`src/rtl/frida_pkg.sv`:
```
// Shared FRIDA definitions: scan FSM encoding and default array geometry.
package frida_pkg;

   localparam int FRIDA_N_CH   = 16;
   localparam int FRIDA_N_BITS = 12;

   typedef enum logic [2:0] {
      IDLE,
      SELECT,
      SETTLE,
      ACQ,
      PUSH
   } scan_state_t;

endpackage

```
`src/rtl/frida_sync_fifo.sv`:
```
// Single-clock first-word-fall-through FIFO; push and pop may coincide even when full.
module frida_sync_fifo #(
   parameter int WIDTH = 16,
   parameter int DEPTH = 8
) (
   input  logic             clk,
   input  logic             rst,
   input  logic             push,
   input  logic             pop,
   input  logic [WIDTH-1:0] wr_data,
   output logic [WIDTH-1:0] rd_data,
   output logic             full,
   output logic             empty
);

   localparam int AW = $clog2(DEPTH);

   logic [WIDTH-1:0] mem [DEPTH];
   logic [AW:0]      wr_ptr;
   logic [AW:0]      rd_ptr;
   logic             do_push;
   logic             do_pop;

   // A pop frees the slot the simultaneous push lands in, so full does not block it.
   assign do_pop  = pop && !empty;
   assign do_push = push && (!full || do_pop);

   always_ff @(posedge clk or posedge rst) begin
      if (rst) begin
         wr_ptr <= '0;
         rd_ptr <= '0;
      end else begin
         if (do_push) wr_ptr <= wr_ptr + 1'b1;
         if (do_pop)  rd_ptr <= rd_ptr + 1'b1;
      end
   end

   // NOTE: storage is deliberately left unreset; stale entries are never visible because the read port is masked while empty.
   always_ff @(posedge clk) begin
      if (do_push) mem[wr_ptr[AW-1:0]] <= wr_data;
   end

   assign empty   = (wr_ptr == rd_ptr);
   assign full    = (wr_ptr[AW] != rd_ptr[AW]) && (wr_ptr[AW-1:0] == rd_ptr[AW-1:0]);
   assign rd_data = empty ? '0 : mem[rd_ptr[AW-1:0]];

endmodule

```
`src/rtl/comp_scan_ctrl.sv`:
```
// Comparator scan controller: walks the enabled ADC channels, assembles serial
// comparator decisions into {channel, result} words and buffers them for readout.
module comp_scan_ctrl
   import frida_pkg::*;
#(
   parameter  int N_CH       = FRIDA_N_CH,
   parameter  int N_BITS     = FRIDA_N_BITS,
   parameter  int FIFO_DEPTH = 8,
   localparam int SEL_W      = $clog2(N_CH)
) (
   input  logic                    clk,
   input  logic                    rst,
   input  logic                    start,
   input  logic                    stop,
   input  logic                    cont,
   input  logic [N_CH-1:0]         ch_mask,
   input  logic                    conv_strobe,
   input  logic [N_CH-1:0]         comp_in,
   output logic [SEL_W-1:0]        mux_sel,
   output logic                    busy,
   output logic [SEL_W+N_BITS-1:0] out_data,
   output logic                    out_valid,
   input  logic                    out_ready,
   output logic                    overflow,
   input  logic                    clr_overflow
);

   localparam int CNT_W = $clog2(N_BITS);

   scan_state_t       state;
   scan_state_t       state_next;
   logic [N_CH-1:0]   mask_q;
   logic              cont_q;
   logic [SEL_W-1:0]  cur_ch;
   logic [N_BITS-1:0] shift_q;
   logic [CNT_W-1:0]  bit_cnt;

   logic [N_CH-1:0]   above;
   logic [SEL_W-1:0]  next_ch;
   logic [SEL_W-1:0]  first_ch;
   logic [SEL_W-1:0]  wrap_ch;
   logic              wrap;
   logic              fifo_push;
   logic              fifo_pop;
   logic              fifo_full;
   logic              fifo_empty;
   logic              last_strobe;

   function automatic logic [SEL_W-1:0] lowest_set(input logic [N_CH-1:0] v);
      lowest_set = '0;
      for (int i = N_CH - 1; i >= 0; i--) begin
         if (v[i]) lowest_set = SEL_W'(i);
      end
   endfunction

   // Next-channel search: enabled channels strictly above the current one.
   always_comb begin
      above = '0;
      for (int i = 0; i < N_CH; i++) begin
         above[i] = mask_q[i] && (i > int'(cur_ch));
      end
   end

   assign next_ch     = lowest_set(above);
   assign wrap        = (above == '0);
   assign wrap_ch     = lowest_set(mask_q);
   assign first_ch    = lowest_set(ch_mask);
   assign last_strobe = conv_strobe && (bit_cnt == CNT_W'(N_BITS - 1));

   // NOTE: every signal written here gets a default first, so no path can infer a latch.
   always_comb begin
      state_next = state;
      fifo_push  = 1'b0;
      case (state)
         IDLE:    if (start && (ch_mask != '0)) state_next = SELECT;
         SELECT:  state_next = SETTLE;
         SETTLE:  state_next = ACQ;
         ACQ:     if (last_strobe) state_next = PUSH;
         PUSH: begin
            fifo_push  = 1'b1;
            state_next = (!wrap || cont_q) ? SELECT : IDLE;
         end
         default: state_next = IDLE;
      endcase
      if (stop && (state != IDLE)) state_next = IDLE;
   end

   // NOTE: all sequential state uses non-blocking assignments so every register samples pre-edge values.
   always_ff @(posedge clk or posedge rst) begin
      if (rst) begin
         state   <= IDLE;
         mask_q  <= '0;
         cont_q  <= 1'b0;
         cur_ch  <= '0;
         mux_sel <= '0;
         shift_q <= '0;
         bit_cnt <= '0;
      end else begin
         state <= state_next;
         case (state)
            IDLE: begin
               if (start && (ch_mask != '0)) begin
                  mask_q <= ch_mask;
                  cont_q <= cont;
                  cur_ch <= first_ch;
               end
            end
            SELECT: begin
               mux_sel <= cur_ch;
               shift_q <= '0;
               bit_cnt <= '0;
            end
            ACQ: begin
               if (conv_strobe) begin
                  shift_q <= {shift_q[N_BITS-2:0], comp_in[mux_sel]};
                  bit_cnt <= bit_cnt + 1'b1;
               end
            end
            PUSH:    cur_ch <= wrap ? wrap_ch : next_ch;
            default: ;
         endcase
      end
   end

   assign fifo_pop  = out_valid && out_ready;
   assign out_valid = !fifo_empty;

   // A dropped word outranks a simultaneous clear.
   always_ff @(posedge clk or posedge rst) begin
      if (rst)                                        overflow <= 1'b0;
      else if (fifo_push && fifo_full && !fifo_pop)   overflow <= 1'b1;
      else if (clr_overflow)                          overflow <= 1'b0;
   end

   frida_sync_fifo #(
      .WIDTH (SEL_W + N_BITS),
      .DEPTH (FIFO_DEPTH)
   ) u_fifo (
      .clk     (clk),
      .rst     (rst),
      .push    (fifo_push),
      .pop     (fifo_pop),
      .wr_data ({mux_sel, shift_q}),
      .rd_data (out_data),
      .full    (fifo_full),
      .empty   (fifo_empty)
   );

   assign busy = (state != IDLE);

endmodule

```
`config.mk`:
```
export PLATFORM = ihp-sg13g2
export DESIGN_NAME = comp_scan_ctrl
export DESIGN_NICKNAME = d
export VERILOG_FILES = /design/src/rtl/frida_pkg.sv /design/src/rtl/frida_sync_fifo.sv /design/src/rtl/comp_scan_ctrl.sv
export SDC_FILE = /design/constraint.sdc
export NUM_CORES = 1
export LEC_CHECK = 0
export ABC_CLOCK_PERIOD_IN_PS = 1350
export BUFFER_PORTS_ARGS = -buffer_cell sg13g2_buf_4
export CAP_MARGIN = 0
export CORE_MARGIN = 20
export CORE_UTILIZATION = 40
export CTS_BUF_LIST = sg13g2_buf_4 sg13g2_buf_8 sg13g2_buf_16
export CTS_CLUSTER_DIAMETER = 200
export DETAILED_ROUTE_END_ITERATION = 8
export PLACE_DENSITY = 0.64
export SYNTH_ARGS = -nofsm -noshare
export SYNTH_HDL_FRONTEND = slang
export SYNTH_SLANG_ARGS = --single-unit
export TNS_END_PERCENT = 30
```
`constraint.sdc`:
```
create_clock -name clk -period 1.35 [get_ports clk]
set_input_delay 0.27 -clock clk [delete_from_list [all_inputs] [get_ports clk]]
set_output_delay 0.27 -clock clk [all_outputs]
set_load 0.03 [all_outputs]
```
==> impl_metrics.ini, run 1 <==
[sta]
drv_fanout = 1
final_max_slew_viol_count = 0
max_slew.worst_pin.slew_ns = 0.328
setup_viol = 33
fin_crit_sh_pct = 118
fin_worst_skew_ns = 0.00614
fmax_mhz = 630
slew_headroom_pct = 86.9
postLayoutSetupSlackWorst_ns = -0.238
rsz0062_at_grt = true
fin_crit_ns = 1.59
hold_viol = 0

[finish]
final_area_um2 = 21200
layout-drive-gt1-share_pct = 21.5
antenna_cells = 0
mostFrequentLayoutCell = dfrbpq_1
area.growth.synth_to_final_pct = 27.0
seq_area_um2 = 8880
fillCellCount = 2190
stdcell_count = 1078
multi_input_area_um2 = 6860
layout_common_cells = dfrbpq_1 (174), mux2_1 (148), tiehi (128)
nets = 1109

[setup_path]
ff2ff_setup_slack_ns = -0.05
worstPathRequired_ns = 1.08
cp.arrival_ns = 1.32
slowest_delay_ns = 0.24
crit_cells = 7
r2r_end = u_fifo.mem[2][11]
cp-start-kind = flop
path_max_fanout = 8
cp-startpoint = u_fifo.rd_ptr[0]
worstSetupPathType = reg2out
end_kind = primary output
r2r_cells = 8
crit_top_cell = buf_8
path_cells = buf_8 > buf_16 > buf_2 > mux4_1 > a21oi_2 > nor2_2 > buf_8
cp_num_buf_inv = 4
crit_end = out_data[15]
slowest_stage = mux4_1
r2r_start = u_fifo.rd_ptr[0]
path_delay_family = buffers and inverters

[yosys]
synth_compound_area_share_pct = 5.65
syn_area_um2 = 16700
synth-xor-area-share_pct = 1.30
ys_warn_count = 1
synthSimpleGateAreaFrac_pct = 8.73
synth_mux_area_share_pct = 24.5
synth_comb_area_leader = multiplexers
ys_seq_area_share_pct = 53.0
syn_avg_cell_area_um2 = 22.3
synth-seq-cells = 181
ys_types = 37
netlist_instances = 750

[floorplan]
core-area_um2 = 40900
die_x_um = 244
nWellTaps = 0
rows = 53
die_h_um = 244
die_area_um2 = 59800
start_util_pct = 40.9
io_pins = 63

[power]
vdd_drop_max_mv = 10.3
p_leak_nw = 1390
power_density_nw_per_um2 = 796

[clock_tree]
cts_hold_buf = 0
cts_tree = built
clockBufferDepth = 3
clk_latency_ns = 0.37
cts_buffers = 49
cts_root_buffer = buf_8
clk_pin_slew_ns = 0.03
htreeDepth = 5
clkSinkCount = 181

[outcome]
violations = max-fanout violations, negative setup slack
outcome = finished with violations

[routing]
routed_wl_um = 29400
antenna_left = 0
route.metal3.wl_um = 13700
wl_per_cell_um = 27.3
drtPass1Iterations = 4
drc_errors = 0
top_layer = Metal4
metal4_length_um = 469
detail_route.iter0.violations = 226
detail_route.vias_per_cell = 5.78
metal2_length_um = 15200
vias = 6230

[placed_design]
dp.cells = 998
io_buffer_count = 62
place_hpwl_um = 21800
placed_cell_area_um2 = 18900
globalplace.congestion = 0.503
dp_slack_ns = -0.0397

[grt]
grt_max_degree = 17
grt_pass1_vias = 6712
grt_usage_pct = 6.71
grt_pass1_wl_um = 45700
antenna_found_initial = 0
grt-ovfl-total = 0

[flow_run]
max_cap_viol_count = 0

[min_path]
min_path_type = in2reg
## synthesized netlist by cell type
cell type / instances / area (µm²)
o21ai_1: 27 / 245
tiehi: 1 / 7.26
a21oi_1: 40 / 363
xnor2_1: 8 / 116
inv_1: 40 / 218
a21o_1: 2 / 25.4
nand2_1: 18 / 131
xor2_1: 7 / 102
buf_4: 9 / 131
nand2b_2: 1 / 14.5
nand2_2: 1 / 10.9
and3_2: 1 / 12.7
nand2b_1: 9 / 81.6
buf_8: 9 / 212
mux2_1: 148 / 2690
nand3_1: 13 / 118
or3_1: 3 / 38.1
buf_2: 12 / 109
nor4_1: 8 / 87.1
dfrbpq_1: 181 / 8870
nand4_1: 5 / 54.4
buf_1: 39 / 283
and4_1: 2 / 29.0
nor3_2: 4 / 65.3
nand3b_1: 5 / 63.5
nor2b_1: 22 / 200
and2_1: 6 / 54.4
mux4_1: 37 / 1410
or2_1: 7 / 63.5
buf_16: 4 / 181
a221oi_1: 7 / 102
nor4_2: 1 / 21.8
nor3_1: 11 / 99.8
a22oi_1: 18 / 195
a21oi_2: 1 / 14.5
nor2_1: 42 / 305
nor2_2: 1 / 10.9
## state kept, by name, summed over array words and instances (netlist names)
name	flops
shift_q	12
u_fifo.wr_ptr	4
mux_sel	4
bit_cnt	4
u_fifo.rd_ptr	4
u_fifo.mem	128
mask_q	16
overflow	1
state	3
cont_q	1
cur_ch	4
## final cells by class
class	count	share of cell area, %
flip-flops and latches	181	41.8
multi-input cells	455	32.3
repair buffers	214	13.1
clock buffers	49	7.08
tie cells	128	4.37
inverters	40	1.06
clock inverters	11	0.282
## per-layer routing
metal / vias up / track usage, %
Metal2: 2795 / 15.7
Metal1: 3356 / -
Metal3: 79 / 11.5
Metal4: 0 / 0
Metal5: - / 0
## metrics by stage
step                utilization, %  setup TNS [ns]  total power, mW  hold slack [ns]
floorplan                        -               0             10.4            0.268
CTS                           51.0           -5.24             16.9           0.0264
global placement              46.2          -0.546             11.3            0.280
global route                  52.0           -8.74             17.5           0.0239
finish                        52.0           -3.97             16.9           0.0525
detailed placement            46.2          -0.435             11.3            0.281
## worst register-to-register path, stage by stage, from the launching register on
cell,delay [ns]
dfrbpq_2,0.23
xor2_1,0.13
nor3_2,0.05
buf_2,0.08
a21oi_2,0.09
nand2b_2,0.10
nor3_2,0.23
buf_2,0.19
mux2_1,0.18
## what timing repair did
action,CTS,global route
setup endpoints to repair,58,144
pin swaps,5,6
gates cloned,0,0
setup buffers,8,14
gates resized for setup,52,57
## report_power, final
part / internal [mW] / switching (mW) / total (mW)
Clock: 3.54 / 1.70 / 5.24
Sequential: 7.69 / 0.276 / 7.97
Combinational: 2.27 / 1.44 / 3.71
Total: 13.5 / 3.42 / 16.9
## how the worst min path moves through the flow
stage                     start                to  slack [ns]  cells after the start
4_1_cts                    stop          state[1]        0.03                      2
3_5_place_dp   u_fifo.rd_ptr[3]  u_fifo.rd_ptr[3]        0.28                      1
3_3_place_gp   u_fifo.rd_ptr[3]  u_fifo.rd_ptr[3]        0.28                      1
5_1_grt                    stop          state[1]        0.02                      2
2_1_floorplan  u_fifo.rd_ptr[3]  u_fifo.rd_ptr[3]        0.27                      1
6_report                   stop          state[1]        0.05                      2
## kinds of logic after synthesis
group / Yosys count
and+or+nand+nor: 160
buffers and inverters: 113
muxes: 185
other: 1
DFF: 181
AOI/OAI and AO/OA: 95
xor gates and xnor gates: 15
Note: power is estimated with default switching activity, not from simulation.
==> run 2, diff against run 1 <==
--- a/config.mk
+++ b/config.mk
@@ -14,6 +14,7 @@
 export CTS_CLUSTER_DIAMETER = 200
 export DETAILED_ROUTE_END_ITERATION = 8
 export PLACE_DENSITY = 0.64
+export SETUP_SLACK_MARGIN = 0.15
 export SYNTH_ARGS = -nofsm -noshare
 export SYNTH_HDL_FRONTEND = slang
 export SYNTH_SLANG_ARGS = --single-unit
==> impl_metrics.ini, run 2 (synthesized netlist as in run 1, its figures left out) <==
[grt]
grt_pass1_wl_um = 47300
grt-ovfl-total = 0
grt_usage_pct = 6.89
grt_max_degree = 17
antenna_found_initial = 0
grt_pass1_vias = 6801

[sta]
final_max_slew_viol_count = 0
max_slew.worst_pin.slew_ns = 0.377
fin_crit_sh_pct = 119
timing.hold.ws_ns = 0.0464
hold_viol = 0
drv_fanout = 1
rsz0062_at_grt = true
fin_setup_tns_ns = -8.90
setup_viol = 113
fin_crit_ns = 1.61
fmax_mhz = 623
fin_worst_skew_ns = 0.00634
slew_headroom_pct = 84.9
postLayoutSetupSlackWorst_ns = -0.255

[clock_tree]
htreeDepth = 5
cts_hold_buf = 0
clk_pin_slew_ns = 0.03
clockBufferDepth = 3
cts_tree = built
clk_latency_ns = 0.37
cts_buffers = 49
cts_root_buffer = buf_8
clkSinkCount = 181

[floorplan]
io_pins = 63
rows = 53
die_h_um = 244
core-area_um2 = 40900
nWellTaps = 0
start_util_pct = 40.9
die_area_um2 = 59800
die_x_um = 244

[min_path]
min_path_type = in2reg

[routing]
vias = 6300
wl_per_cell_um = 27.4
routed_wl_um = 30000
metal4_length_um = 404
drc_errors = 0
metal2_length_um = 16100
detail_route.vias_per_cell = 5.74
detail_route.iter0.violations = 266
drtPass1Iterations = 4
antenna_left = 0
route.metal3.wl_um = 13600
top_layer = Metal5

[setup_path]
r2r_start = u_fifo.rd_ptr[0]
path_cells = buf_1 > xor2_1 > nor3_2 > and2_2 > buf_8 > buf_16 > nor2_2 > buf_8
crit_end = out_data[7]
slowest_delay_ns = 0.20
cp-start-kind = flop
worstPathRequired_ns = 1.08
crit_cells = 8
cp_num_buf_inv = 4
ff2ff_setup_slack_ns = -0.12
r2r_cells = 11
slowest_stage = dfrbpq_2
path_max_fanout = 7
crit_top_cell = buf_8
worstSetupPathType = reg2out
r2r_end = u_fifo.mem[4][15]
path_delay_family = buffers and inverters
end_kind = primary output
cp-startpoint = u_fifo.rd_ptr[0]
cp.arrival_ns = 1.34

[finish]
final_area_um2 = 21600
mostFrequentLayoutCell = dfrbpq_1
largest_reg_flops = 128
stdcell_count = 1098
antenna_cells = 0
nets = 1129
layout_common_cells = dfrbpq_1 (173), mux2_1 (148), tiehi (128)
layout-drive-gt1-share_pct = 22.9
area.growth.synth_to_final_pct = 29.3

[outcome]
violations = max-fanout violations, negative setup slack
outcome = finished with violations

[power]
vdd_drop_max_mv = 20.5
power_density_nw_per_um2 = 791
p_total_mw = 17.1
p_leak_nw = 1370

[placed_design]
globalplace.congestion = 0.499
placed_cell_area_um2 = 19000
io_buffer_count = 62
dp.cells = 1018
place_hpwl_um = 22100

[flow_run]
max_cap_viol_count = 0
run 2: final cells by class:
cell class	instances	area, µm²
Fill cell	2156	19200
Sequential cell	181	8880
Multi-Input combinational cell	455	6930
Timing Repair Buffer	234	3090
Clock buffer	49	1500
Tie cell	128	929
Inverter	40	234
Clock inverter	11	59.9
run 2: repair_timing:
item,CTS,global route
setup buffers,16,4
endpoints found under the setup margin,147,176
pin swaps,19,14
gates resized for setup,102,32
run 2: power by group:
| group | switching [mW] | internal [mW] |
|---|---|---|
| Combinational | 1.50 | 2.38 |
| Clock | 1.73 | 3.54 |
| Sequential | 0.270 | 7.69 |
| Total | 3.50 | 13.6 |
run 2: worst register-to-register path, delay by kind of cell, from the launching register on:
kind,cells,stage delay [ns]
xor gates and xnor gates,1,0.11
AOI/OAI and AO/OA,1,0.09
and+or+nand+nor,3,0.29
muxes,1,0.17
buffers and inverters,5,0.48
DFF,1,0.21
run 2: per-layer routing:
metal   GRT usage (%)  vias up
Metal1              -     3408
Metal2           16.6     2813
Metal3           11.5       77
Metal4              0        2
Metal5              0        -
run 2: through the flow:
step	utilization, %	setup slack (ns)
finish	52.9	-0.255
CTS	52.4	-0.276
global placement	46.6	-0.0819
floorplan	-	0.0257
detailed placement	46.6	-0.107
global route	52.9	-0.349
run 2: how the worst min path moves through the flow:
stage                     startpoint               end  slack, ns  depth (start not counted)
global placement    u_fifo.rd_ptr[3]  u_fifo.rd_ptr[3]       0.28                          1
global route                    stop          state[1]       0.02                          2
detailed placement  u_fifo.rd_ptr[3]  u_fifo.rd_ptr[3]       0.28                          1
CTS                             stop          state[1]       0.03                          2
floorplan           u_fifo.rd_ptr[3]  u_fifo.rd_ptr[3]       0.27                          1
finish                          stop          state[1]       0.05                          2
==> run 3, diff against run 2 <==
--- a/config.mk
+++ b/config.mk
@@ -13,6 +13,7 @@
 export CTS_BUF_LIST = sg13g2_buf_4 sg13g2_buf_8 sg13g2_buf_16
 export CTS_CLUSTER_DIAMETER = 200
 export DETAILED_ROUTE_END_ITERATION = 8
+export GPL_TIMING_DRIVEN = 0
 export PLACE_DENSITY = 0.64
 export SETUP_SLACK_MARGIN = 0.15
 export SYNTH_ARGS = -nofsm -noshare
==> impl_metrics.ini, run 3 (synthesized netlist as in run 1, its figures left out) <==
[min_path]
hold_path_startpoint = stop
min_path_cells = 2
min_to = state[1]
min_path_type = in2reg

[setup_path]
r2r_end = u_fifo.mem[5][14]
worstPathRequired_ns = 1.08
path_max_fanout = 8
path_cells = buf_8 > buf_16 > xor2_1 > nor3_2 > and2_1 > buf_8 > buf_16 > buf_16 > buf_16 > nor2_2 > buf_8
r2r_start = u_fifo.rd_ptr[0]
cp_num_buf_inv = 7
slowest_delay_ns = 0.18
cp-start-kind = flop
crit_top_cell = buf_16
cp.arrival_ns = 1.46
ff2ff_setup_slack_ns = -0.28
worstSetupPathType = reg2out
path_delay_family = buffers and inverters
end_kind = primary output
slowest_stage = dfrbpq_2
r2r_cells = 15

[grt]
grt_usage_pct = 7.66
grt_pass1_vias = 7009
grt-ovfl-total = 0
grt_pass1_wl_um = 51300
grt_max_degree = 17
antenna_found_initial = 0

[clock_tree]
clk_pin_slew_ns = 0.03
cts_tree = built
cts_root_buffer = buf_8
htreeDepth = 5
clockBufferDepth = 3
clkSinkCount = 181
clk_latency_ns = 0.37
cts_buffers = 49

[routing]
routed_wl_um = 33500
antenna_left = 0
wl_per_cell_um = 30.8
detail_route.iter0.violations = 237
drc_errors = 0
vias = 6491
detail_route.vias_per_cell = 5.97
drtPass1Iterations = 4

[flow_run]
max_cap_viol_count = 0

[floorplan]
die_h_um = 244
core-area_um2 = 40900
die_x_um = 244
die_area_um2 = 59800
rows = 53
start_util_pct = 40.9
io_pins = 63
nWellTaps = 0

[sta]
postLayoutSetupSlackWorst_ns = -0.378
final_max_slew_viol_count = 0
fin_setup_tns_ns = -33.09
fin_worst_skew_ns = 0.00584
rsz0062_at_grt = true
setup_viol = 148
slew_headroom_pct = 84.8
hold_viol = 0
fin_crit_ns = 1.73
fmax_mhz = 579
drv_fanout = 1
max_slew.worst_pin.slew_ns = 0.381
fin_crit_sh_pct = 128

[power]
p_leak_nw = 1350
power_density_nw_per_um2 = 775
vdd_drop_max_mv = 25.2
p_total_mw = 17.4

[finish]
utilization_pct = 54.9
fillCellCount = 2086
seq_area_um2 = 8870
antenna_cells = 0
layout_common_cells = dfrbpq_1 (178), mux2_1 (148), tiehi (128)
layout-drive-gt1-share_pct = 23.3
area.growth.synth_to_final_pct = 34.0
multi_input_area_um2 = 6860
stdcell_count = 1087
nets = 1118
mostFrequentLayoutCell = dfrbpq_1
largest_reg_flops = 128

[placed_design]
place_hpwl_um = 24200
globalplace.congestion = 0.492
io_buffer_count = 62
dp.cells = 992

[outcome]
violations = max-fanout violations, negative setup slack
outcome = finished with violations
## run 3: cell count changes in the layout (fill, tap and decap cells not counted), moves of 7 or more
cell     previous run  this run
a21oi_1            26        33
a21oi_2            15         8
buf_1             101        65
nor2b_2            13         4
buf_16             21        45
nor2b_1             9        18
## run 3: power by group
part	switching, mW	internal, mW	total [mW]
Combinational	1.79	2.48	4.27
Clock	1.73	3.54	5.27
Sequential	0.156	7.68	7.84
## run 3: cell type report
cell class | count | area share, %
plain buffers | 73 | 5.73
clock inverters | 11 | 0.267
multi-input cells | 455 | 30.6
inverters | 40 | 1.00
clock buffers | 49 | 6.71
flip-flops and latches | 181 | 39.6
tie cells | 128 | 4.14
repair buffers | 150 | 12.0
## run 3: worst max-delay path by stage
| stage | from | end | slack (ns) | depth (start not counted) |
|---|---|---|---|---|
| 5_1_grt | u_fifo.rd_ptr[0] | out_data[9] | -0.47 | 9 |
| 3_5_place_dp | u_fifo.rd_ptr[0] | out_data[9] | -0.94 | 11 |
| 2_1_floorplan | u_fifo.rd_ptr[0] | out_data[10] | 0.03 | 5 |
| 4_1_cts | u_fifo.rd_ptr[1] | out_data[9] | -0.42 | 11 |
| 6_report | u_fifo.rd_ptr[1] | out_data[12] | -0.38 | 11 |
| 3_3_place_gp | u_fifo.rd_ptr[2] | out_data[9] | -0.35 | 8 |
## run 3: worst register-to-register path: cells and delay by family, from the launching register on
family	cells	stage delay [ns]
buffers and inverters	9	0.72
and+or+nand+nor	3	0.28
DFF	1	0.18
muxes	1	0.13
xor gates and xnor gates	1	0.11
AOI/OAI and AO/OA	1	0.08
## run 3: per-layer routing
metal / global-route usage, % / vias up / wire length, µm
Metal1: - / 3383 / -
Metal2: 19.3 / 2996 / 18000
Metal3: 12.1 / 112 / 14600
Metal4: 0 / 0 / 886
Metal5: 0 / - / 0
## run 3: timing repair
item / in CTS / in global routing
pin swaps: 18 / 17
setup endpoints to repair: 179 / 182
setup buffers: 28 / 7
hold buffers: 0 / 0
resized for setup: 179 / 24
## run 3: stage by stage
stage                     worst slack (ns)  hold WS, ns  area, µm²
final                               -0.378       0.0538      22400
after global routing                -0.472       0.0141      22400
after CTS                           -0.416       0.0253      22100
after detailed placement            -0.940        0.282      19000
after global placement              -0.354        0.281      18600
after floorplan                     0.0257        0.268      17700
